--- src/rtl/mem_bus_arbiter.sv ---
// Two-requester arbiter that shares one downstream memory port between instruction fetch (I) and data (D).
// D wins contested grants until it has won STARVE_LIMIT in a row while I waited; then I is served.
module mem_bus_arbiter #(
   parameter int STARVE_LIMIT = 4
) (
   input  logic        clk,
   input  logic        rst,
   input  logic        i_valid,
   input  logic [63:0] i_addr,
   output logic        i_addr_ok,
   output logic        i_data_ok,
   output logic [63:0] i_data,
   input  logic        d_valid,
   input  logic [63:0] d_addr,
   input  logic [2:0]  d_size,
   input  logic [7:0]  d_strobe,
   input  logic [63:0] d_wdata,
   output logic        d_addr_ok,
   output logic        d_data_ok,
   output logic [63:0] d_data,
   output logic        m_valid,
   output logic [63:0] m_addr,
   output logic [2:0]  m_size,
   output logic [7:0]  m_strobe,
   output logic [63:0] m_wdata,
   input  logic        m_addr_ok,
   input  logic        m_data_ok,
   input  logic [63:0] m_data
);

   localparam int CW = $clog2(STARVE_LIMIT + 1);
   localparam logic OWN_I = 1'b0;
   localparam logic OWN_D = 1'b1;

   typedef enum logic [1:0] {
      ST_IDLE,
      ST_REQ,
      ST_RESP
   } state_t;

   state_t        r_state;
   state_t        w_state_next;
   logic          r_owner;
   logic [CW-1:0] r_starve_cnt;
   logic [63:0]   r_m_addr;
   logic [2:0]    r_m_size;
   logic [7:0]    r_m_strobe;
   logic [63:0]   r_m_wdata;

   logic          w_grant_i;
   logic          w_grant_d;
   logic          w_starved;
   logic          w_addr_ack;
   logic          w_data_ack;

   assign w_starved = (r_starve_cnt == CW'(STARVE_LIMIT));

   always_comb begin
      w_state_next = r_state;
      w_grant_i    = 1'b0;
      w_grant_d    = 1'b0;
      case (r_state)
         ST_IDLE: begin
            if (i_valid && (!d_valid || w_starved)) begin
               w_grant_i = 1'b1;
            end else if (d_valid) begin
               w_grant_d = 1'b1;
            end
            if (w_grant_i || w_grant_d) begin
               w_state_next = ST_REQ;
            end
         end
         ST_REQ: begin
            if (m_addr_ok) begin
               w_state_next = m_data_ok ? ST_IDLE : ST_RESP;
            end
         end
         ST_RESP: begin
            if (m_data_ok) begin
               w_state_next = ST_IDLE;
            end
         end
         default: w_state_next = ST_IDLE;
      endcase
   end

   // A completion in the acceptance cycle is honoured exactly like one in RESP.
   assign w_addr_ack = (r_state == ST_REQ) && m_addr_ok;
   assign w_data_ack = ((r_state == ST_REQ) && m_addr_ok && m_data_ok) ||
                       ((r_state == ST_RESP) && m_data_ok);

   always_ff @(posedge clk or negedge rst) begin
      if (!rst) begin
         r_state      <= ST_IDLE;
         r_owner      <= OWN_I;
         r_starve_cnt <= '0;
         r_m_addr     <= '0;
         r_m_size     <= '0;
         r_m_strobe   <= '0;
         r_m_wdata    <= '0;
      end else begin
         r_state <= w_state_next;
         if (w_grant_i) begin
            r_owner    <= OWN_I;
            r_m_addr   <= i_addr;
            r_m_size   <= 3'b011;
            r_m_strobe <= '0;
            r_m_wdata  <= '0;
         end else if (w_grant_d) begin
            r_owner    <= OWN_D;
            r_m_addr   <= d_addr;
            r_m_size   <= d_size;
            r_m_strobe <= d_strobe;
            r_m_wdata  <= d_wdata;
         end
         // Counts D wins only while fetch is actually waiting.
         if (r_state == ST_IDLE) begin
            if (w_grant_d && i_valid) begin
               if (!w_starved) begin
                  r_starve_cnt <= r_starve_cnt + CW'(1);
               end
            end else if (w_grant_i || !i_valid) begin
               r_starve_cnt <= '0;
            end
         end
      end
   end

   assign m_valid   = (r_state == ST_REQ);
   assign m_addr    = r_m_addr;
   assign m_size    = r_m_size;
   assign m_strobe  = r_m_strobe;
   assign m_wdata   = r_m_wdata;

   assign i_addr_ok = w_addr_ack && (r_owner == OWN_I);
   assign i_data_ok = w_data_ack && (r_owner == OWN_I);
   assign d_addr_ok = w_addr_ack && (r_owner == OWN_D);
   assign d_data_ok = w_data_ack && (r_owner == OWN_D);
   assign i_data    = m_data;
   assign d_data    = m_data;

endmodule

--- config.mk ---
export PLATFORM = asap7
export DESIGN_NAME = mem_bus_arbiter
export DESIGN_NICKNAME = d
export VERILOG_FILES = /design/src/rtl/mem_bus_arbiter.sv
export SDC_FILE = /design/constraint.sdc
export NUM_CORES = 1
export LEC_CHECK = 0
export BUFFER_PORTS_ARGS = -buffer_cell BUFx2_ASAP7_75t_R
export CORE_ASPECT_RATIO = 0.9
export CORE_MARGIN = 1.2
export CORE_UTILIZATION = 41
export CORNER = TC
export DETAILED_ROUTE_END_ITERATION = 8
export PLACE_DENSITY = 0.85
export SLEW_MARGIN = 10
export SYNTH_ARGS = -nofsm -noshare
export SYNTH_HDL_FRONTEND = slang
export SYNTH_SLANG_ARGS = --single-unit
--- constraint.sdc ---
# times in ps, capacitances in fF
create_clock -name clk -period 221 [get_ports clk]
set_input_delay 11.05 -clock clk [delete_from_list [all_inputs] [get_ports clk]]
set_output_delay 11.05 -clock clk [all_outputs]
set_load 3 [all_outputs]
==> results of run 1 <==
[worst min-delay path, cell delays in order]
cell and delay (ps):
BUFx2 15, INVx1 7, AO32x1 24, AOI22x1 10
[final cells by class]
| type | instances | area (um2) |
|---|---|---|
| clock buffer | 18 | 3.54 |
| clock inverter | 14 | 2.93 |
| fill | 841 | 68.7 |
| inverter | 278 | 12.2 |
| multi-input combinational | 232 | 30.9 |
| sequential | 145 | 55.0 |
| tap | 114 | 3.32 |
| tie | 145 | 6.34 |
| timing repair buffer | 1055 | 83.9 |
[cell usage after synthesis (all sizes together)]
| library cell | number |
|---|---|
| BUF | 181 |
| AOI22 | 66 |
| AO32 | 65 |
| AOI21 | 1 |
| DFFASRHQN | 145 |
| AND3 | 5 |
| OA211 | 1 |
| OA31 | 1 |
| INV | 278 |
| OAI21 | 2 |
| AO22 | 73 |
| OR3 | 2 |
| NAND2 | 3 |
| OA21 | 1 |
| AO21 | 3 |
| AND4 | 2 |
| XNOR2 | 1 |
| TIEHI | 1 |
| AND2 | 6 |
[kinds of logic after synthesis]
kind of cell	Yosys count	share of synthesized area (%)
buffers and inverters	459	23.4
and+or+nand+nor	18	1.54
other	1	0.0392
xor gates and xnor gates	1	0.144
AOI/OAI and AO/OA	213	25.6
DFF	145	49.3
[placed cells by master (no fill, tap or decap), types with 2 or more instances in the layout]
| cell | instances |
|---|---|
| AND2x2 | 3 |
| AND2x4 | 3 |
| AND3x1 | 5 |
| AND4x1 | 2 |
| AO21x1 | 3 |
| AO22x2 | 73 |
| AO32x1 | 65 |
| AOI22x1 | 66 |
| BUFx10 | 16 |
| BUFx12f | 16 |
| BUFx2 | 957 |
| BUFx3 | 34 |
| BUFx4 | 2 |
| BUFx6f | 47 |
| CKINVDCx6p67 | 4 |
| DFFASRHQNx1 | 145 |
| INVx1 | 276 |
| INVx2 | 2 |
| INVx5 | 5 |
| INVx6 | 2 |
| NAND2x1 | 2 |
| OAI21x1 | 2 |
| OR3x1 | 2 |
| TIEHIx1 | 145 |
[per-stage QoR]
step	area (um2)	total power [W]	TNS [ps]
after floorplan	119	0.00227	-742
after global placement	138	0.00271	-2499
after detailed placement	138	0.00273	-2946
after CTS	171	0.00368	-5733
after global routing	198	0.00401	-7840
final	198	0.00391	-6731
[what timing repair did]
item	4_1_cts	5_1_grt
resized for setup	93	33
pin swaps	18	36
setup endpoints to repair	144	147
endpoints found under the hold margin	288	143
setup buffers	16	9
hold buffers	277	335
cloned	18	6
[state kept, by name (all words and copies together), names as in the netlist]
| name | flops |
|---|---|
| m_size | 3 |
| r_owner | 1 |
| m_wdata | 64 |
| m_strobe | 8 |
| r_starve_cnt | 3 |
| m_addr | 64 |
| r_state | 2 |
[power breakdown]
part / switching, W / internal (W) / total (W) / leakage (nW)
combinational: 0.000984 / 0.000866 / 0.00185 / 121
sequential: 0.000191 / 0.00110 / 0.00129 / 25.1
clock: 0.000391 / 0.000380 / 0.000771 / 7.48
total: 0.00157 / 0.00235 / 0.00391 / 154
[metal layers]
| layer | vias up | wire, um | GRT usage (%) |
|---|---|---|---|
| M7 | - | 1 | 0 |
| M6 | 6 | 77 | 2.45 |
| M5 | 118 | 360 | 4.91 |
| M4 | 437 | 783 | 5.41 |
| M3 | 1648 | 2500 | 25.7 |
| M2 | 6531 | 1270 | 25.4 |
| M1 | 4486 | - | - |
[worst max path at each step]
stage,cells past startpoint,end,slack [ps]
after global routing,6,d_data_ok,-92
after CTS,6,i_data_ok,-77
after floorplan,6,m_addr[0],-8
after global placement,5,m_addr[20],-26
final,6,i_data_ok,-85
after detailed placement,5,m_addr[20],-29
==> impl_metrics.tcl, run 1 <==
set metrics [dict create \
    worst_pin_slew_ps 134 \
    clock_skew_ps 5.59 \
    cts_buffers 17 \
    worstPathArrival_ps 295 \
    crit_path_start_kind "flop" \
    drt_iter0_drc 319 \
    grt_pass1_wl_um 5720 \
    seq_area_frac_synth_pct 49.3 \
    cts_tree "done" \
    insertedDiodeCount 0 \
    finalSetupViolations 147 \
    drt-pass1-iter-count 4 \
    leakagePower_nw 154 \
    overflow 0 \
    max_stage_delay_ps 63 \
    syn_to_final_growth_pct 77.6 \
    power.density_nw_per_um2 19800 \
    initial_core_util_pct 41.8 \
    place_worst_setup_slack_ps -28.5 \
    cp_top_family "flip-flops" \
    rows 57 \
    netlist_area_um2 112 \
    slew_violations 0 \
    clock_latency_ps 85 \
    grt_setup_unrepaired "true" \
    crit_slowest_cell "DFFASRHQNx1" \
    end_kind "primary output" \
    timing.hold.ws_ps -32.0 \
    synth_top_area_share_pct 49.3 \
    min_period_ps 306 \
    min_to "m_addr[38]" \
    die-area_um2 357 \
    viasPerCell 6.61 \
    synth.yosys.warnings 1 \
    r2r_cells 9 \
    grt_pass1_vias 10500 \
    clockBufferDepth 2 \
    drive_gt1_share_pct 62.2 \
    cp_num_buf_inv 3 \
    die_h_um 18.0 \
    io_pins 545 \
    place.gp.congestion 0.574 \
    die_w_um 19.8 \
    clkSinkCount 145 \
    synth.ff_latch_count 145 \
    core-area_um2 267 \
    synthCells 837 \
    r2r-start "r_starve_cnt[1]" \
    gr-usage-all-layers_pct 12.8 \
    hold_depth 4 \
    slew_headroom_pct 58.2 \
    ir_worst_vdd_mv 5.48 \
    outcome "complete, but fails checks" \
    failed_checks "negative hold slack, negative setup slack" \
    drv_cap 0 \
    ys_top_cells_by_area "DFFASRHQNx1, INVx1, BUFx2, AOI22x1, AO32x1" \
    timing.final.ws_setup_ps -85.5 \
    yosysTopAreaCell "DFFASRHQNx1" \
    place_inst 1313 \
    worstPathCellList "BUFx3 > INVx2 > AND3x1 > AO21x1 > AND3x1 > BUFx3" \
    ctsHtreeMaxLevel 4 \
    crit_required_ps 210 \
    clk_pin_slew_ps 18 \
    cts-root-buf "BUFx4" \
    wl_per_cell_um 2.50 \
    num_vias 13200 \
    wirelength_um 5000 \
    layout.cells.non_filler 2001 \
    critPathLaunch "r_state[0]" \
    syn_avg_cell_area_um2 0.133 \
    fmax_mhz 3260 \
    dp_hpwl_um 2390 \
    grt_max_degree 34 \
    ys_types 25 \
    hold_class "input port to flop" \
    final_core_util_pct 74.3 \
    r2r-end "m_wdata[54]" \
    final-hold-violation-count 21 \
    min-delay-start "i_addr[38]" \
    regToRegSetupSlack_ps -57 \
    fin_crit_sh_pct 139 \
    crit_fanout 3 \
    drc_errors 0 \
    antenna_left 0 \
    port_buffers 352 \
    criticalPathCategory "flop to primary output" \
    final_nets 2147 \
]
(Power assumes the default switching activity.)
==> run 2, diff against run 1 <==
--- a/config.mk
+++ b/config.mk
@@ -6,12 +6,11 @@
 export NUM_CORES = 1
 export LEC_CHECK = 0
 export BUFFER_PORTS_ARGS = -buffer_cell BUFx2_ASAP7_75t_R
-export CORE_ASPECT_RATIO = 0.9
-export CORE_MARGIN = 1.2
-export CORE_UTILIZATION = 41
+export CORE_AREA = 1.2 1.2 17.6 17.8
 export CORNER = TC
 export DETAILED_ROUTE_END_ITERATION = 8
-export PLACE_DENSITY = 0.85
+export DIE_AREA = 0 0 18.8 19
+export PLACE_DENSITY = 0.83
 export SLEW_MARGIN = 10
 export SYNTH_ARGS = -nofsm -noshare
 export SYNTH_HDL_FRONTEND = slang
==> constraint.sdc (replaced) <==
# times in ps, capacitances in fF
create_clock -name clk -period 300 [get_ports clk]
set_input_delay 15 -clock clk [delete_from_list [all_inputs] [get_ports clk]]
set_output_delay 15 -clock clk [all_outputs]
set_load 3 [all_outputs]
==> run 2 against run 1 <==
  * Highest routed layer is now M6
  * Wire length shrank 13%
  * Critical path depth grew 1
  * Clock power shrank 28%
  * Via count shrank 6.9%
  * Sequential share of layout area grew 1.9 points
  * The run still ends with negative hold slack, negative setup slack unresolved
  * Final cell count shrank 4.2%
==> impl_metrics.tcl, run 2 (synthesis gave the netlist of run 1 again) <==
set metrics [dict create \
    fmax_mhz 3320 \
    timing.final.ws_setup_ps -1.43 \
    drc_errors 0 \
    final_nets 2056 \
    drv_cap 0 \
    port_buffers 352 \
    slew_violations 0 \
    clk_pin_slew_ps 17 \
    hold_class "input port to flop" \
    wl_per_cell_um 2.26 \
    clock_skew_ps 7.13 \
    antenna_left 0 \
    fin_crit_sh_pct 100 \
    routedLengthm2_um 1110 \
    worstPathCellList "BUFx3 > AND2x6 > OAI21x1 > BUFx3 > BUFx10 > AO22x1 > BUFx2" \
    cts_tree "done" \
    outcome "complete, but fails checks" \
    crit_required_ps 365 \
    leakagePower_nw 135 \
    die-area_um2 357 \
    finalSetupViolations 5 \
    final-hold-violation-count 34 \
    slew_headroom_pct 38.2 \
    ctsHtreeMaxLevel 4 \
    drive_gt1_share_pct 59.1 \
    grt_pass1_vias 9801 \
    overflow 0 \
    io_pins 545 \
    crit_path_start_kind "flop" \
    place.gp.congestion 0.566 \
    dp_hpwl_um 2260 \
    crit_slowest_cell "DFFASRHQNx1" \
    final_cell_mix "BUFx2, INVx1, DFFASRHQNx1, TIEHIx1, AOI22x1" \
    gr-usage-all-layers_pct 11.2 \
    failed_checks "negative hold slack, negative setup slack" \
    grt_pass1_wl_um 5120 \
    m4WireLength_um 724 \
    end_kind "flop" \
    criticalPathCategory "flop to flop" \
    die_w_um 18.8 \
    syn_to_final_growth_pct 66.4 \
    grt_max_degree 66 \
    seqCellArea_um2 55.0 \
    crit_top_cell "BUFx3" \
    max_stage_delay_ps 67 \
    ir_worst_vdd_mv 8.65 \
    initial_core_util_pct 42.2 \
    num_vias 12300 \
    cts-root-buf "BUFx4" \
    cp_num_buf_inv 4 \
    cp_top_family "buffers and inverters" \
    die_h_um 19 \
    setup_tns_ps -4.40 \
    insertedDiodeCount 0 \
    drt_iter0_drc 333 \
    fillers 836 \
    multi_input_area_um2 30.6 \
    layout_commonest_cell "BUFx2" \
    crit_fanout 61 \
    clockBufferDepth 2 \
    clock_latency_ps 86 \
    worst_pin_slew_ps 198 \
    clkSinkCount 145 \
    power.density_nw_per_um2 15200 \
    drt-pass1-iter-count 6 \
    worstPathArrival_ps 367 \
    wirelength_um 4320 \
    viasPerCell 6.43 \
    wl_m3_um 2110 \
    rows 60 \
    core-area_um2 264 \
    cts_buffers 17 \
    min_period_ps 301 \
    timing.hold.ws_ps -17.2 \
]
## run 2: cell count changes in the layout (fill, tap and decap cells not counted), sizes merged
cell	previous run	this run
INV	286	287
BUF	1073	981
## run 2: what timing repair did
action,4_1_cts,5_1_grt
endpoints found under the hold margin,187,138
hold buffers,266,320
setup buffers,2,9
gates resized for setup,0,11
cloned,0,2
pin swaps,0,8
setup endpoints to repair,2,84
## run 2: power by group
group          leakage [nW]  switching (W)  total, W  internal (W)
combinational           103       0.000702   0.00132      0.000618
sequential             25.1       0.000136  0.000948      0.000812
clock                  7.24       0.000283  0.000552      0.000269
## run 2: final timing paths
| path | startpoint | to | slack (ps) | cells after the start |
|---|---|---|---|---|
| max in group asynchronous | rst | m_addr[58] | 202 | 5 |
| min in group asynchronous | rst | m_addr[18] | 4 | 5 |
| setup / recovery | r_state[0] | m_strobe[2] | -1 | 7 |
| setup reg to reg | r_state[0] | m_strobe[2] | -1 | 7 |
| hold / removal | i_addr[4] | m_addr[4] | -17 | 5 |
| hold reg to reg | m_addr[45] | m_addr[45] | 56 | 1 |
## run 2: per-stage QoR
stage | total power, W | util (%) | setup WS [ps] | cell area (um2) | instances
after floorplan | 0.00166 | - | 57.0 | 118 | 981
after global placement | 0.00195 | 51.2 | 25.3 | 135 | 1287
after detailed placement | 0.00196 | 51.2 | 20.1 | 135 | 1287
after CTS | 0.00265 | 61.0 | 0.127 | 161 | 1587
after global routing | 0.00290 | 70.2 | -1.01 | 186 | 1916
final | 0.00282 | 70.2 | -1.43 | 186 | 1916
## run 2: routing by layer
metal / vias to the layer above / share of wire [%] / global-route usage (%)
M1: 4304 / - / -
M2: 6174 / 26 / 22.4
M3: 1396 / 49 / 21.3
M4: 346 / 17 / 5.79
M5: 98 / 7.4 / 4.99
M6: 0 / 1.3 / 1.94
M7: - / 0 / 0
## run 2: final cells by class
class,instances,area share [%]
timing repair buffer,964,38.6
clock buffer,17,1.81
clock inverter,15,1.59
sequential,145,29.6
tap,120,1.89
multi-input combinational,232,16.5
tie,145,3.42
inverter,278,6.57
## run 2: worst reg2reg max path, delay by kind of cell (launching register included)
family,cells,stage delay (ps)
buf+inv,4,104
flops,1,67
compound gates,2,85
simple gates,1,26
==> run 3, diff against run 2 <==
--- a/config.mk
+++ b/config.mk
@@ -5,12 +5,14 @@
 export SDC_FILE = /design/constraint.sdc
 export NUM_CORES = 1
 export LEC_CHECK = 0
+export ABC_AREA = 1
 export BUFFER_PORTS_ARGS = -buffer_cell BUFx2_ASAP7_75t_R
-export CORE_AREA = 1.2 1.2 17.6 17.8
+export CORE_ASPECT_RATIO = 0.9
+export CORE_MARGIN = 1.2
+export CORE_UTILIZATION = 45
 export CORNER = TC
 export DETAILED_ROUTE_END_ITERATION = 8
-export DIE_AREA = 0 0 18.8 19
-export PLACE_DENSITY = 0.83
+export PLACE_DENSITY = 0.85
 export SLEW_MARGIN = 10
 export SYNTH_ARGS = -nofsm -noshare
 export SYNTH_HDL_FRONTEND = slang
==> run 3 against run 2 <==
  * The flow finishes with violations (negative setup slack)
  * Combinational power increased by 78%
  * Synthesized cell count increased by 32%
  * Clock-buffer cell count unchanged
  * Global-route usage increased by 1.3 points
  * Register-to-register slack got worse by 61 ps
  * First-iteration DRC count decreased by 24%
  * Wire length increased by 12%
  * Final cell count increased by 16%
  * Area after synthesis increased by 18%
  * Setup slack got worse by 61 ps
  * Design area increased by 13%
==> impl_metrics.tcl, run 3 <==
set metrics [dict create \
    worst_pin_slew_ps 297 \
    seq_area_frac_synth_pct 41.9 \
    final-hold-violation-count 0 \
    cp_top_family "buffers and inverters" \
    yosysMostFrequentCell "INVx1" \
    ys.flop_type "DFFASRHQNx1" \
    outcome "complete, but fails checks" \
    wl_per_cell_um 2.17 \
    rows 59 \
    slew_violations 0 \
    setup_tns_ps -1674 \
    failed_checks "negative setup slack" \
    cp_num_buf_inv 3 \
    num_vias 13900 \
    final_nets 2370 \
    slew_headroom_pct 7.20 \
    end_kind "flop" \
    port_buffers 352 \
    ir_worst_vdd_mv 10.0 \
    r2r_cells 7 \
    fmax_mhz 2760 \
    clockBufferDepth 2 \
    finalSetupViolations 46 \
    min_period_ps 362 \
    drt-pass1-iter-count 4 \
    die_h_um 18.6 \
    viasPerCell 6.23 \
    criticalPathCategory "flop to flop" \
    synth.yosys.warnings 1 \
    drive_gt1_share_pct 49.9 \
    grt_pass1_wl_um 6030 \
    leakagePower_nw 152 \
    hold_class "input port to flop" \
    synthTopCellsByCount "INVx1, DFFASRHQNx1, BUFx2" \
    worstPathCellList "BUFx3 > NAND2x2 > INVx3 > BUFx24 > AOI21x1 > OAI21x1 > NAND2x1" \
    clk_pin_slew_ps 18 \
    final_core_util_pct 73.2 \
    fin_crit_sh_pct 121 \
    fin_area_um2 209 \
    clock_skew_ps 5.76 \
    syn_to_final_growth_pct 59.4 \
    total_power_w 0.00406 \
    min_to "m_addr[42]" \
    crit_path_start_kind "flop" \
    min-delay-start "d_addr[42]" \
    grt_use_m3_pct 24.7 \
    grt_setup_unrepaired "true" \
    clkSinkCount 145 \
    synth.ff_latch_count 145 \
    crit_slowest_cell "DFFASRHQNx1" \
    synthCells 1107 \
    final_cell_mix "BUFx2, INVx1, DFFASRHQNx1, TIEHIx1, NAND2x1" \
    dp_hpwl_um 2450 \
    cts-root-buf "BUFx4" \
    insertedDiodeCount 0 \
    grtUsagem2_pct 25.4 \
    power.density_nw_per_um2 19400 \
    drt_iter0_drc 253 \
    synth_top_area_share_pct 41.9 \
    grt_busiest_layer "M2" \
    ys_types 26 \
    yosysTopAreaCell "DFFASRHQNx1" \
    cts_tree "done" \
    regToRegSetupSlack_ps -62 \
    place_inst 1562 \
    drv_cap 0 \
    layout_commonest_cell "BUFx2" \
    grt_max_degree 67 \
    initial_core_util_pct 45.9 \
    crit_required_ps 363 \
    r2r-end "m_addr[58]" \
    max_stage_delay_ps 69 \
    placed_area_um2 156 \
    r2r-start "r_state[1]" \
    gr-usage-all-layers_pct 12.5 \
    place.gp.congestion 0.591 \
    cts_buffers 17 \
    wirelength_um 4840 \
    worstPathArrival_ps 425 \
    hold_depth 7 \
    die_w_um 20.4 \
    die-area_um2 379 \
    timing.final.ws_setup_ps -62.0 \
    clock_latency_ps 85 \
    crit_fanout 66 \
    drc_errors 0 \
    grt_use_m4_pct 5.19 \
    overflow 0 \
    grt_pass1_vias 11600 \
    ys_async_sr_fraction_pct 100 \
    core-area_um2 286 \
    layout.cells.non_filler 2228 \
    ys_top_cells_by_area "DFFASRHQNx1, INVx1, NAND2x1, OAI22x1, BUFx2" \
    io_pins 545 \
    ctsHtreeMaxLevel 4 \
    syn_avg_cell_area_um2 0.118 \
    netlist_area_um2 131 \
    antenna_left 0 \
]
==> run 3: cell types whose count changed after synthesis, sizes merged, moves of 65 or more <==
cell / before / now
INV: 278 / 352
AOI22: 66 / 0
NAND2: 3 / 136
NOR2: 0 / 72
OAI22: 0 / 75
AO22: 73 / 0
OAI21: 2 / 67
==> run 3: worst max path at each step <==
stage                   to  cells past startpoint       startpoint
6_report        m_addr[58]                      7       r_state[1]
4_1_cts          d_data_ok                      6       r_state[0]
2_1_floorplan  m_wdata[51]                      7       r_state[1]
3_5_place_dp    m_addr[35]                      7  r_starve_cnt[1]
3_3_place_gp    m_addr[20]                      7  r_starve_cnt[0]
5_1_grt         m_addr[58]                      7       r_state[1]
==> run 3: report_power, final <==
part           leakage [nW]  total, W  internal (W)  switching (W)
registers              23.8   0.00114      0.000955       0.000181
clock network          7.64  0.000575      0.000274       0.000301
logic                   121   0.00235      0.000960        0.00139
total                   152   0.00406       0.00219        0.00187
==> run 3: logic make-up (layout without fill, tap and decap cells) <==
| logic type | count (synthesis) | in the layout | share of synthesized area, % |
|---|---|---|---|
| compound gates | 212 | 212 | 20.5 |
| xor+xnor | 2 | 2 | 0.245 |
| buf+inv | 532 | 1391 | 22.8 |
| flops | 145 | 145 | 41.9 |
| other cells | 1 | 145 | 0.0333 |
| simple gates | 215 | 215 | 14.6 |
==> run 3: repair_timing <==
| item | CTS | global route |
|---|---|---|
| endpoints found under the setup margin | 2 | 84 |
| pin swaps | 1 | 11 |
| endpoints found under the hold margin | 250 | 71 |
| cloned | 0 | 2 |
| hold buffers | 321 | 296 |
| resized for setup | 2 | 9 |
| setup buffers | 2 | 13 |
==> run 3: layout make-up <==
type | count | area, um2
clock inverter | 15 | 2.87
inverter | 352 | 15.5
sequential | 145 | 55.0
fill | 956 | 76.5
clock buffer | 17 | 3.37
tap | 118 | 3.44
tie | 145 | 6.34
multi-input combinational | 429 | 46.4
timing repair buffer | 1007 | 76.2
==> run 3: metrics by stage <==
| stage | setup WS, ps | hold slack, ps |
|---|---|---|
| final | -62.0 | 1.70 |
| after global routing | -39.7 | -0.173 |
| after CTS | 1.35 | -37.8 |
| after detailed placement | 28.1 | 29.4 |
| after global placement | 32.5 | 30.0 |
| after floorplan | 37.8 | -6.16 |
==> run 3: per-layer routing <==
layer / up-vias / wire length, um
M7: - / 3
M6: 4 / 86
M5: 130 / 341
M4: 343 / 748
M3: 1481 / 2390
M2: 6984 / 1260
M1: 4928 / -
==> run 3: worst register-to-register path: cells and delay by family (launching register included) <==
| family | cells | stage delay, ps |
|---|---|---|
| compound gates | 2 | 157 |
| buf+inv | 3 | 76 |
| flops | 1 | 69 |
| simple gates | 2 | 37 |
